File: src/rtl/axi_stream_pkg.sv
// axi_stream_pkg: shared AXI4-Stream types and arbiter constants.
//   data_t          32-bit stream payload
//   arb_state_t     arbiter lock state (IDLE, LOCKED)
//   AXIS_ARB_CNT_W  width of the optional per-port packet counters
package axi_stream_pkg;
  typedef logic [31:0] data_t;
  typedef enum logic {IDLE, LOCKED} arb_state_t;
  localparam int AXIS_ARB_CNT_W = 16;
endpackage

File: src/rtl/axi_stream_rr_arbiter_rr_pick.sv
// rr_pick: combinational round-robin picker.
//   req  in   NUM_PORTS  request vector
//   ptr  in   IDX_W      highest-priority position
//   any  out  1          at least one request present
//   idx  out  IDX_W      first set bit at or after ptr, wrapping past NUM_PORTS-1
module rr_pick #(
  parameter int NUM_PORTS = 4,
  localparam int IDX_W = $clog2(NUM_PORTS)
) (
  input  logic [NUM_PORTS-1:0] req,
  input  logic [IDX_W-1:0]     ptr,
  output logic                 any,
  output logic [IDX_W-1:0]     idx
);
  // Scan offsets from farthest to nearest so the nearest request from ptr wins.
  always_comb begin
    any = |req;
    idx = '0;
    for (int k = NUM_PORTS - 1; k >= 0; k--)
      if (req[(int'(ptr) + k) % NUM_PORTS]) idx = IDX_W'((int'(ptr) + k) % NUM_PORTS);
  end
endmodule

File: src/rtl/axi_stream_rr_arbiter.sv
// axi_stream_rr_arbiter: N-to-1 AXI4-Stream round-robin arbiter with packet lock.
//   aclk, areset_n           clock, synchronous active-low reset
//   s_tvalid/s_tready/s_tdata/s_tlast   upstream masters (NUM_PORTS wide)
//   m_tvalid/m_tready/m_tdata/m_tlast   downstream slave
//   grant_valid, grant_idx   current lock status and locked port
//   pkt_cnt                  per-port accepted packet counters, saturating
//                            (present only when AXIS_ARB_PKT_CNT_EN is defined)
module axi_stream_rr_arbiter
  import axi_stream_pkg::*;
#(
  parameter int NUM_PORTS = 4,
  localparam int IDX_W = $clog2(NUM_PORTS)
) (
  input  logic                 aclk,
  input  logic                 areset_n,
  input  logic [NUM_PORTS-1:0] s_tvalid,
  output logic [NUM_PORTS-1:0] s_tready,
  input  data_t                s_tdata [NUM_PORTS],
  input  logic [NUM_PORTS-1:0] s_tlast,
  output logic                 m_tvalid,
  input  logic                 m_tready,
  output data_t                m_tdata,
  output logic                 m_tlast,
  output logic                 grant_valid,
`ifdef AXIS_ARB_PKT_CNT_EN
  output logic [IDX_W-1:0]     grant_idx,
  output logic [AXIS_ARB_CNT_W-1:0] pkt_cnt [NUM_PORTS]
`else
  output logic [IDX_W-1:0]     grant_idx
`endif
);
  arb_state_t state, state_n;
  logic [IDX_W-1:0] grant_idx_n, rr_ptr, rr_ptr_n, pick_idx;
  logic pick_any, locked, last_acc;

  rr_pick #(.NUM_PORTS(NUM_PORTS)) u_pick (
    .req(s_tvalid),
    .ptr(rr_ptr),
    .any(pick_any),
    .idx(pick_idx)
  );

  assign locked = state == LOCKED;
  assign grant_valid = locked;

  // The grant is decided in IDLE and only takes effect next cycle, so no beat
  // moves during the arbitration cycle and tready never reaches an ungranted port.
  always_comb begin
    m_tvalid = locked & s_tvalid[grant_idx];
    m_tdata = locked ? s_tdata[grant_idx] : '0;
    m_tlast = locked & s_tlast[grant_idx];
    s_tready = '0;
    s_tready[grant_idx] = locked & m_tready;
    last_acc = m_tvalid & m_tready & m_tlast;
    state_n = state;
    grant_idx_n = grant_idx;
    rr_ptr_n = rr_ptr;
    if (!locked && pick_any) begin
      state_n = LOCKED;
      grant_idx_n = pick_idx;
    end
    if (last_acc) begin
      state_n = IDLE;
      rr_ptr_n = grant_idx == IDX_W'(NUM_PORTS - 1) ? '0 : grant_idx + 1'b1;
    end
  end

  always_ff @(posedge aclk) begin
    if (!areset_n) begin
      state <= IDLE;
      grant_idx <= '0;
      rr_ptr <= '0;
    end else begin
      state <= state_n;
      grant_idx <= grant_idx_n;
      rr_ptr <= rr_ptr_n;
    end
  end

`ifdef AXIS_ARB_PKT_CNT_EN
  always_ff @(posedge aclk) begin
    for (int i = 0; i < NUM_PORTS; i++)
      if (!areset_n) pkt_cnt[i] <= '0;
      else if (last_acc && grant_idx == IDX_W'(i) && pkt_cnt[i] != '1) pkt_cnt[i] <= pkt_cnt[i] + 1'b1;
  end
`else
`endif
endmodule

File: config.mk
export PLATFORM = ihp-sg13g2
export DESIGN_NAME = axi_stream_rr_arbiter
export DESIGN_NICKNAME = d
export VERILOG_FILES = /design/src/rtl/axi_stream_pkg.sv /design/src/rtl/axi_stream_rr_arbiter_rr_pick.sv /design/src/rtl/axi_stream_rr_arbiter.sv
export SDC_FILE = /design/constraint.sdc
export NUM_CORES = 1
export LEC_CHECK = 0
export BUFFER_PORTS_ARGS = -buffer_cell sg13g2_buf_4
export CAP_MARGIN = 40
export CORE_ASPECT_RATIO = 0.75
export CORE_UTILIZATION = 30
export DETAILED_ROUTE_END_ITERATION = 10
export PLACE_DENSITY = 0.79
export SLEW_MARGIN = 40
export SYNTH_ARGS = -nofsm -noshare
export SYNTH_HDL_FRONTEND = slang
export SYNTH_SLANG_ARGS = --single-unit
File: constraint.sdc
create_clock -name aclk -period 1.2 [get_ports aclk]
set_clock_uncertainty 0.15 [all_clocks]
set_input_delay 0.12 -clock aclk [delete_from_list [all_inputs] [get_ports aclk]]
set_output_delay 0.12 -clock aclk [all_outputs]
set_load 0.01 [all_outputs]
**Word-level counts from Yosys, hierarchy flattened**

Cells that the tools add are included.

- Register bits after elaboration: 5
- Input port bits: 139
- Output and inout port bits: 41
- Logic and storage cells: 60

- Add/sub/neg operators: 4
- Order comparisons: 7
- Equality and inequality tests: 1
- Muxes and demuxes: 26
- Bitwise operators: 11
- Reduce and logical (&&, ||, !) cells: 8

Operators with widths:

| cell | count |
|---|---|
| $mux 32 | 3 |
| $bmux 32 s2 | 1 |
| $bmux 1 s2 | 6 |
| $lt 3x4->1 const B | 3 |
| $mux 1 | 10 |
| $mux 2 | 5 |
| $reduce_or 2->1 | 4 |
| $lt 2x3->1 const B | 2 |
| $and 1x1->1 | 5 |
| $add 2x1->2 const B | 2 |
| $add 2x2->2 const B | 2 |
| $and 4x4->4 | 1 |
| $reduce_or 4->1 | 1 |
| $and 1x1->1 const A | 3 |
| $ge 3x3->1 const B | 1 |
| $not 2->3 | 1 |
| $demux 1 s2 | 1 |
| $eq 2x2->1 const B | 1 |
| $ge 2x1->1 const B | 1 |
| $logic_and 1x1->1 | 2 |
| $logic_not 1->1 | 1 |
| $not 1->1 | 1 |

**Longest topological paths before layout**

Gate-level depths: netlist of run 1.

- Depth after elaboration: 10
- Mapped depth: 5
- Gate-level depth less buffers: 4

**By module**

Synthesis of run 1 repeated with hierarchy kept, for this count alone.

- Cell total of the unflattened synthesis: 123
- Area total of the unflattened synthesis: 2393.2 µm²

By module, submodules not included:

| module | instances | cells an instance | area each (µm²) | sequential area each (µm²) |
|---|---|---|---|---|
| axi_stream_rr_arbiter | 1 | 109 | 2260.7 | 244.9 |
| rr_pick | 1 | 14 | 132.5 | 0.0 |

**Worst setup path before layout of run 1**

Ideal clock, no wire load.

- Kind: reg2reg
- Start point: register grant_idx[1]
- End point: register rr_ptr[0]
- Library setup time: 0.122 ns
- Arrival: 0.833 ns
- Required time: 0.928 ns
- Path slack: 0.096 ns
- Cell stages (with the launch flop): 5
- Buffers on the path: 0
- Clock period less this slack: 1.104 ns
- Cells stage by stage: dfrbpq_1 > mux2_1 > nor2b_1 > o21ai_1 > mux2_1

- Cells in the longest elaborated chain, start to end: 5
- Elaborated cells on any way between the ends: 10
- Classes of those cells: eq/ne (1); mux (5); bitwise (4)

RTL lines:

| item | RTL line | source |
|---|---|---|
| start, declared | axi_stream_rr_arbiter.sv:29 | `output logic [IDX_W-1:0] grant_idx` |
| start signal, assigned | axi_stream_rr_arbiter.sv:75 | `grant_idx <= grant_idx_n;` |
| $bmux 1 s2 | axi_stream_rr_arbiter.sv:49 | `m_tvalid = locked & s_tvalid[grant_idx];` |
| $mux 1 (not written as such) | axi_stream_rr_arbiter.sv:49 |  |
| $and 1x1->1 | axi_stream_rr_arbiter.sv:49 |  |
| $and 1x1->1 (2 in a row) | axi_stream_rr_arbiter.sv:54 | `last_acc = m_tvalid & m_tready & m_tlast;` |
| end signal, assigned | axi_stream_rr_arbiter.sv:76 | `rr_ptr <= rr_ptr_n;` |
| end, declared | axi_stream_rr_arbiter.sv:33 | `logic [IDX_W-1:0] grant_idx_n, rr_ptr, rr_ptr_n, pick_idx;` |

Several ways; a longest one is shown, not always the timed one. The select of a mux whose other input is x is not followed.
A chain may end at the register's enable or synchronous reset.

**Worst setup path in the final report of run 1**

- Start point: register grant_idx[0]
- End point: output port m_tdata[7]

- Cells in the longest elaborated chain, start to end: 5

RTL lines:

| item | RTL line | source |
|---|---|---|
| $not 2->3 (not written as such) | axi_stream_rr_arbiter.sv:50 | `m_tdata = locked ? s_tdata[grant_idx] : '0;` |
| $bmux 32 s2 | axi_stream_rr_arbiter.sv:50 |  |
| $mux 32 (not written as such) (2 in a row) | axi_stream_rr_arbiter.sv:50 |  |
| $mux 32 | axi_stream_rr_arbiter.sv:50 |  |
| end, declared | axi_stream_rr_arbiter.sv:22 | `output data_t m_tdata,` |

Every way passes these cells. The select of a mux whose other input is x is not followed.

==> results.txt, run 1 <==
- Outcome: complete, but fails checks
- Failing checks: negative setup slack
- Post-Synthesis Cell Area: 2410 um2
* Placed instance count: 325
- Biggest area contributors in the synthesized netlist: mux4_1 (52%), and2_1 (13%), dfrbpq_1 (10%)
- The final route contains 1697 vias.
* Tapcell Cnt: 0
- Worst reg-to-reg path cell count: 4
* Cell type with the largest total area after synthesis: mux4_1
* Transition at the pin with the smallest max-transition slack: 298 ps
* List of cells traversed by the critical path: buf_16 -> buf_16 -> mux4_1 -> and2_1 -> buf_4
- The worst hold path terminates at grant_idx[1].
- The commonest cells after synthesis are and2_1 (34), mux4_1 (33), a21oi_1 (8), inv_1 (8), nor2_1 (8).
* Setup violators final: 20
* Leak Pwr: between 200 and 250 nW
- Max-cap violations in this run came to 0.
- Setup repair after global routing could not meet its margin everywhere.
- Once routing completed, OpenROAD measured the worst setup slack at -19.4 ps.
- Critical path's slowest cell: mux4_1
- Delay of the slowest cell on the worst path: 230 ps
- Summed over its instances, the top area cell type makes up 52.1% of the synthesized netlist area.
- Final estimated routing congestion in global placement: 0.622
* CP bufs+invs: 3
- The detail route stage leaves a number of antenna-violating nets equal to 0.
- STA classifies the critical path endpoint as an output port.
* Grt total ovfl: 0
* Root Buffer Master: buf_4
- Post-CTS clock slew at the launch and capture registers of the worst setup and hold paths: ~30 ps
- TritonCTS built the clock tree.
* Number of vias per cell after detailed routing: ~5
- Number of CTS-inserted buffers: 3
* Peak clock frequency supported by timing: 820 MHz
- Clock network latency to the later pin of the worst-skew pair: around 160 ps
- Summing the sequential cell areas from Yosys gives 10.2% of the chip area.
* Wire length of the first global-routing pass: roughly 16000 um
* Standard-cell rows: 20
- The worst setup path is of the register to output port kind.
- The cell that appears most often on the critical path is buf_16.
* Share of the core filled with cells in the final layout: 69.8%
- Hold Startpoint: areset_n
* Total Routing Usage GR: about a tenth
- Power density over cell area: 214 nW/um2
* Horizontal die dimension: 139 um
- Slew HR: 88.1%
- Worst-path fanout max: 8
- Post-CTS Hold Buffers: 0
- The tightest min-delay check is of the input port to register type.
- Summed area of non-filler cells in the final layout: 5450 um2
* Area enclosed by the die boundary: 15600 um2
- DRC errors left: 0
- The final critical path takes up 102% of the cycle.
* Peak supply drop: about 1700 uV
- Critical path launch point type: register
- Cells with a size suffix above 1 make up 59.9% of the layout.
- The HPWL after detailed placement is 10100 um.
- Top Family by Delay on Critical Path: buffers and inverters
- Placement Cell Area: approximately 5100 um2
- Required time of the worst setup path: 930 ps
- Fin Setup TNS: -189 ps
- The routed design has approximately 11000 um of wire.
- The routed design could run at a clock period as short as between 1000 and 1500 ps.
- Synth Instances: 130
- Final nets: between 400 and 500
- For this block, the initial DRC count from the detailed router was between 80 and 90.
* Number of hold violations in the final report: 0
* Placeable core area: 7800 um2
* 1st-pass router iterations: 4
* Number of ports placed on the die boundary: 180
- Average size of a mapped cell: around 19 um2
- Die extent in y: 113 um
- Final max-slew violation count: 0
- Among all flip-flop cells after synthesis, the most frequent one is dfrbpq_1.
* N_diodes: 0
- Pin count of the biggest net entering global routing: 9
- Crit Reg-Reg Startpoint: grant_idx[0]
* TritonCTS sink count: 5
* Initial Util: 30.9%
- For this run, the number of Yosys warnings is 1.
- In this run the critical register-to-register path is captured at rr_ptr[1].
* Synth Register Bits: 5
- The setup check on the worst reg-to-reg path leaves a slack of 40 ps.
- In this run the number of H-tree levels came out at 1.
* Routed length per instance: around 33 um
* CP arrival: ~950 ps
- Most frequent cell after synthesis: and2_1
* Number of max-fanout violations in the final report: 0
- Buffers placed on the I/O ports in this run total 179.
- Worst-case setup slack after placement: approximately 29 ps
- Number of inserted filler cells in the final layout: 380
* Maximum number of buffers from clock root to sink: 2
- The synthesized netlist contains 20 unique library cells.
* Filler-free cell count of the finished design: approximately 330
- The area growth from synthesis to layout is 126%.
- Number of antenna violations at the first check in global routing: 0
* Hold Path Cell Cnt: 3
* Number of global-route vias before repair: ~2k
## routing by layer
metal / up-vias / track usage, % / wire length [um]
Metal3: 16 / 15.3 / 5050
Metal1: 938 / - / -
Metal4: 0 / 0 / 37
Metal2: 743 / 23.2 / 5840
Metal5: - / 0 / 0
## repair_timing
action | CTS | global route
endpoints found under the setup margin | 32 | 35
resized for setup | 16 | 6
setup buffers | 3 | 0
gates cloned | 0 | 0
hold endpoints to repair | 0 | 0
## how the worst max path moves through the flow
stage / startpoint / to / slack, ps / cells past startpoint
floorplan: grant_idx[1] / rr_ptr[0] / 100 / 4
global placement: grant_idx[1] / m_tdata[19] / 40 / 5
detailed placement: grant_idx[0] / m_tdata[13] / 30 / 4
CTS: grant_idx[0] / m_tdata[5] / -20 / 5
global route: grant_idx[0] / m_tdata[21] / -80 / 5
finish: grant_idx[0] / m_tdata[7] / -20 / 5
## flip-flops by register name, summed over array words and instances (netlist names)
name / count
grant_idx: 2
rr_ptr: 2
grant_valid: 1
## metrics by stage
step / hold WS, ps / power, mW
2_1_floorplan: 121 / 0.555
3_3_place_gp: 213 / 0.970
3_5_place_dp: 217 / 0.985
4_1_cts: 49.9 / 1.16
5_1_grt: 62.7 / 1.23
6_report: 52.3 / 1.16
## worst register-to-register path, stage delays in order, from the launching register on
cell and delay [ps]:
dfrbpq_2 220, buf_1 110, mux4_1 240, o21ai_1 110, mux2_1 210
## report_power, final
part	switching (mW)	internal, mW
combinational	0.225	0.556
clock	0.0481	0.0935
sequential	0.00604	0.236
total	0.279	0.885
## layout make-up
type                       instances  area [um2]  area share, %
timing repair buffer             207        3140           57.6
clock buffer                       3        43.5          0.799
inverter                           8        43.5          0.799
sequential                         5         249           4.56
clock inverter                     1        5.44         0.0999
multi-input combinational        103        1930           35.5
tie                                5        36.3          0.666
## cells by family after synthesis
group,count (synthesis),share of synthesized area (%)
AOI/OAI and AO/OA,15,6.09
other,1,0.301
muxes,37,55.1
xor gates and xnor gates,1,0.602
DFF,5,10.2
and+or+nand+nor,50,18.3
buffers and inverters,21,9.40
## cells in the final DEF (no fill, tap or decap), types with 2 or more instances in the layout
| master | instances |
|---|---|
| buf_4 | 184 |
| and2_1 | 34 |
| mux4_1 | 33 |
| buf_1 | 13 |
| inv_1 | 9 |
| nor2_1 | 8 |
| a21oi_1 | 8 |
| buf_16 | 7 |
| o21ai_1 | 5 |
| tiehi | 5 |
| mux2_1 | 4 |
| dfrbpq_1 | 3 |
| buf_2 | 3 |
| buf_8 | 3 |
| nand2b_1 | 2 |
| nor2b_1 | 2 |
| a221oi_1 | 2 |
| dfrbpq_2 | 2 |
Power figures use the tool's default switching activity.
==> inputs of run 2 (changes only) <==
--- a/config.mk
+++ b/config.mk
@@ -10,7 +10,7 @@
 export CORE_ASPECT_RATIO = 0.75
 export CORE_UTILIZATION = 30
 export DETAILED_ROUTE_END_ITERATION = 10
-export PLACE_DENSITY = 0.79
+export PLACE_DENSITY = 0.69
 export SLEW_MARGIN = 40
 export SYNTH_ARGS = -nofsm -noshare
 export SYNTH_HDL_FRONTEND = slang
==> results.txt, run 2 (synthesis results as in run 1) <==
- Number of vias per cell after detailed routing: 5.04 (was 5.11)
- The finished layout cell area came to 5560 um2 (was 5450 um2).
* Failing checks: negative setup slack (unchanged)
- The area added between synthesis and finish was 130% (was 126%).
- Number of max-cap violations: 0 (unchanged)
* Placement Cell Area: 5200 um2 (was 5140 um2)
* Number of max-fanout violations in the final report: 0 (unchanged)
- Most frequent standard cell in the layout excluding fill and tap cells: buf_4 (unchanged)
- Unrepaired setup endpoints after global routing: yes (unchanged)
* N_diodes: 0 (unchanged)
- The depth of the critical timing path with buffers and inverters included came to 5 (unchanged).
- The number of cells on the worst reg-to-reg path came to 6 (was 4).
* Leak Pwr: 208 nW (was 213 nW)
- The total CTS buffers was 3 (unchanged).
- Slew HR: 87.0% (was 88.1%)
* Top library cells by usage in the layout, fill and taps aside: buf_4 (183), and2_1 (34), mux4_1 (33), buf_2 (10) (was buf_4 (184), and2_1 (34), mux4_1 (33), buf_1 (13), inv_1 (9))
* Max H-tree Level: 1 (unchanged)
- Peak clock frequency supported by timing: 818 MHz (was 820 MHz)
- The top cell family by delay on the critical path was buffers and inverters (unchanged).
- The maximum clock path buffer count is 2 (unchanged).
- The initial antenna violation count was 0 (unchanged).
- Final period util: 102% (about the same)
* Setup violators final: 23 (was 20)
- The maximum net fanout on the critical path was 6 (was 8).
- The number of instances on the worst hold path was 3 (unchanged).
* Worst hold path class: input port to register (unchanged)
- The worst path arrival time is 950 ps (about the same).
* Horizontal die dimension: 139 um (unchanged)
- The overall fraction of global-route tracks in use was 9.03% (was 9.34%).
- Setup crit end kind: output port (unchanged)
- Worst-case setup slack after placement: -5.83 ps (was 29.2 ps)
- Grt total ovfl: 0 (unchanged)
* Placeable core area: 7800 um2 (unchanged)
- Final nets: 477 (was 472)
- Final estimated routing congestion in global placement: 0.610 (was 0.622)
* Tapcell Cnt: 0 (unchanged)
- Worst reg2reg setup slack: 40 ps (about the same)
- Post-CTS Hold Buffers: 0 (unchanged)
- The latest clock arrival within the worst-skew pair is 160 ps (about the same).
- Die extent in y: 113 um (unchanged)
- The required time at the worst-slack endpoint was 930 ps (about the same).
* Initial detailed-routing violation count: 50 (was 89)
- The largest stage delay on the critical path came to 220 ps (was 230 ps).
- Outcome: complete, but fails checks (unchanged).
* DRC errors left: 0 (unchanged)
* Post-CTS clock slew at the launch and capture registers of the worst setup and hold paths: 30 ps (about the same)
- The clock sink total is 5 (unchanged).
- Number of ports placed on the die boundary: 180 (unchanged)
- Wire length of the first global-routing pass: 15100 um (was 15800 um)
* List of cells traversed by the critical path: buf_8 -> buf_16 -> mux4_1 -> and2_1 -> buf_4 (was buf_16 -> buf_16 -> mux4_1 -> and2_1 -> buf_4)
- Transition at the pin with the smallest max-transition slack: 327 ps (was 298 ps)
- The maximum vdd ir drop is 2060 uV (was 1680 uV).
- The smallest setup slack after layout came to -21.8 ps (was -19.4 ps).
- The type of element launching the critical path was a register (unchanged).
- Final max-slew violation count: 0 (unchanged)
- The share of layout cells above drive strength 1 is 63.2% (was 59.9%).
* Detailed Place HPWL: 9700 um (was 10100 um)
- Port Buf Inserts: 179 (unchanged)
* Category of the most critical setup path: register to output port (unchanged)
- The cell area power density was 214 nW/um2 (about the same).
* CP bufs+invs: 3 (unchanged)
- The final number of hold-violating endpoints came to 0 (unchanged).
- The slowest library cell on the worst path is dfrbpq_2 (was mux4_1).
- The total die area came to 15600 um2 (unchanged).
* TritonCTS clock tree: done (unchanged)
- Number of global-route vias before repair: 1922 (was 1989)
* Standard-cell rows: 20 (unchanged)
- Root Buffer Master: buf_4 (unchanged)
- Via count: 1700 (was 1697)
* Routed length per instance: 31.7 um (was 32.9 um)
- Overall routed net length: 10700 um (was 10900 um)
* Tmin final: 1220 ps (about the same)
- Routed Antenna Nets: 0 (unchanged)
- 1st-pass router iterations: 4 (unchanged)
- The effective utilization at floorplan is 30.9% (unchanged).
- Pin count of the biggest net entering global routing: 9 (unchanged)
-- run 2: worst register-to-register path, stage by stage, from the launching register on --
cell      delay (ps)
dfrbpq_2         200
buf_8             80
mux2_1           160
nor2b_1           80
o21ai_1           90
buf_2            120
mux2_1           160
-- run 2: through the flow --
stage                     power (mW)  hold slack, ps  utilization [%]  TNS (ps)  std cells
after floorplan                0.555             121                -         0        134
after global placement         0.982             232             66.7         0        326
after detailed placement       0.990             226             66.7     -5.83        326
after CTS                       1.18            56.7             70.4      -379        334
after global routing            1.25            91.0             71.3     -1800        337
final                           1.19            66.6             71.3      -146        337
-- run 2: what timing repair did --
action / 4_1_cts / 5_1_grt
setup endpoints to repair: 33 / 38
setup buffers: 4 / 3
pin swaps: 0 / 1
gates resized for setup: 16 / 9
-- run 2: final cells by class --
cell class	instances	area, um2
Sequential cell	5	249
Tie cell	5	36.3
Multi-Input combinational cell	103	1950
Clock buffer	3	43.5
Clock inverter	1	5.44
Fill cell	367	2240
Inverter	8	43.5
Timing Repair Buffer	212	3240
-- run 2: report_power, final --
group	switching [mW]	total, mW	internal [mW]
logic	0.226	0.799	0.573
registers	0.00629	0.242	0.236
clock network	0.0549	0.149	0.0937
total	0.287	1.19	0.902
-- run 2: final timing paths --
kind,endpoint,startpoint
worst min-delay path,grant_idx[1],areset_n
worst min register to register,grant_idx[0],rr_ptr[1]
worst max-delay path,m_tdata[31],grant_idx[0]
worst max register to register,rr_ptr[0],grant_idx[1]
-- run 2: metal layers --
metal	up-vias	routed length, um	global-route usage, %
Metal5	-	0	0
Metal4	0	11	0
Metal3	4	4950	14.9
Metal2	754	5720	22.3
Metal1	942	-	-
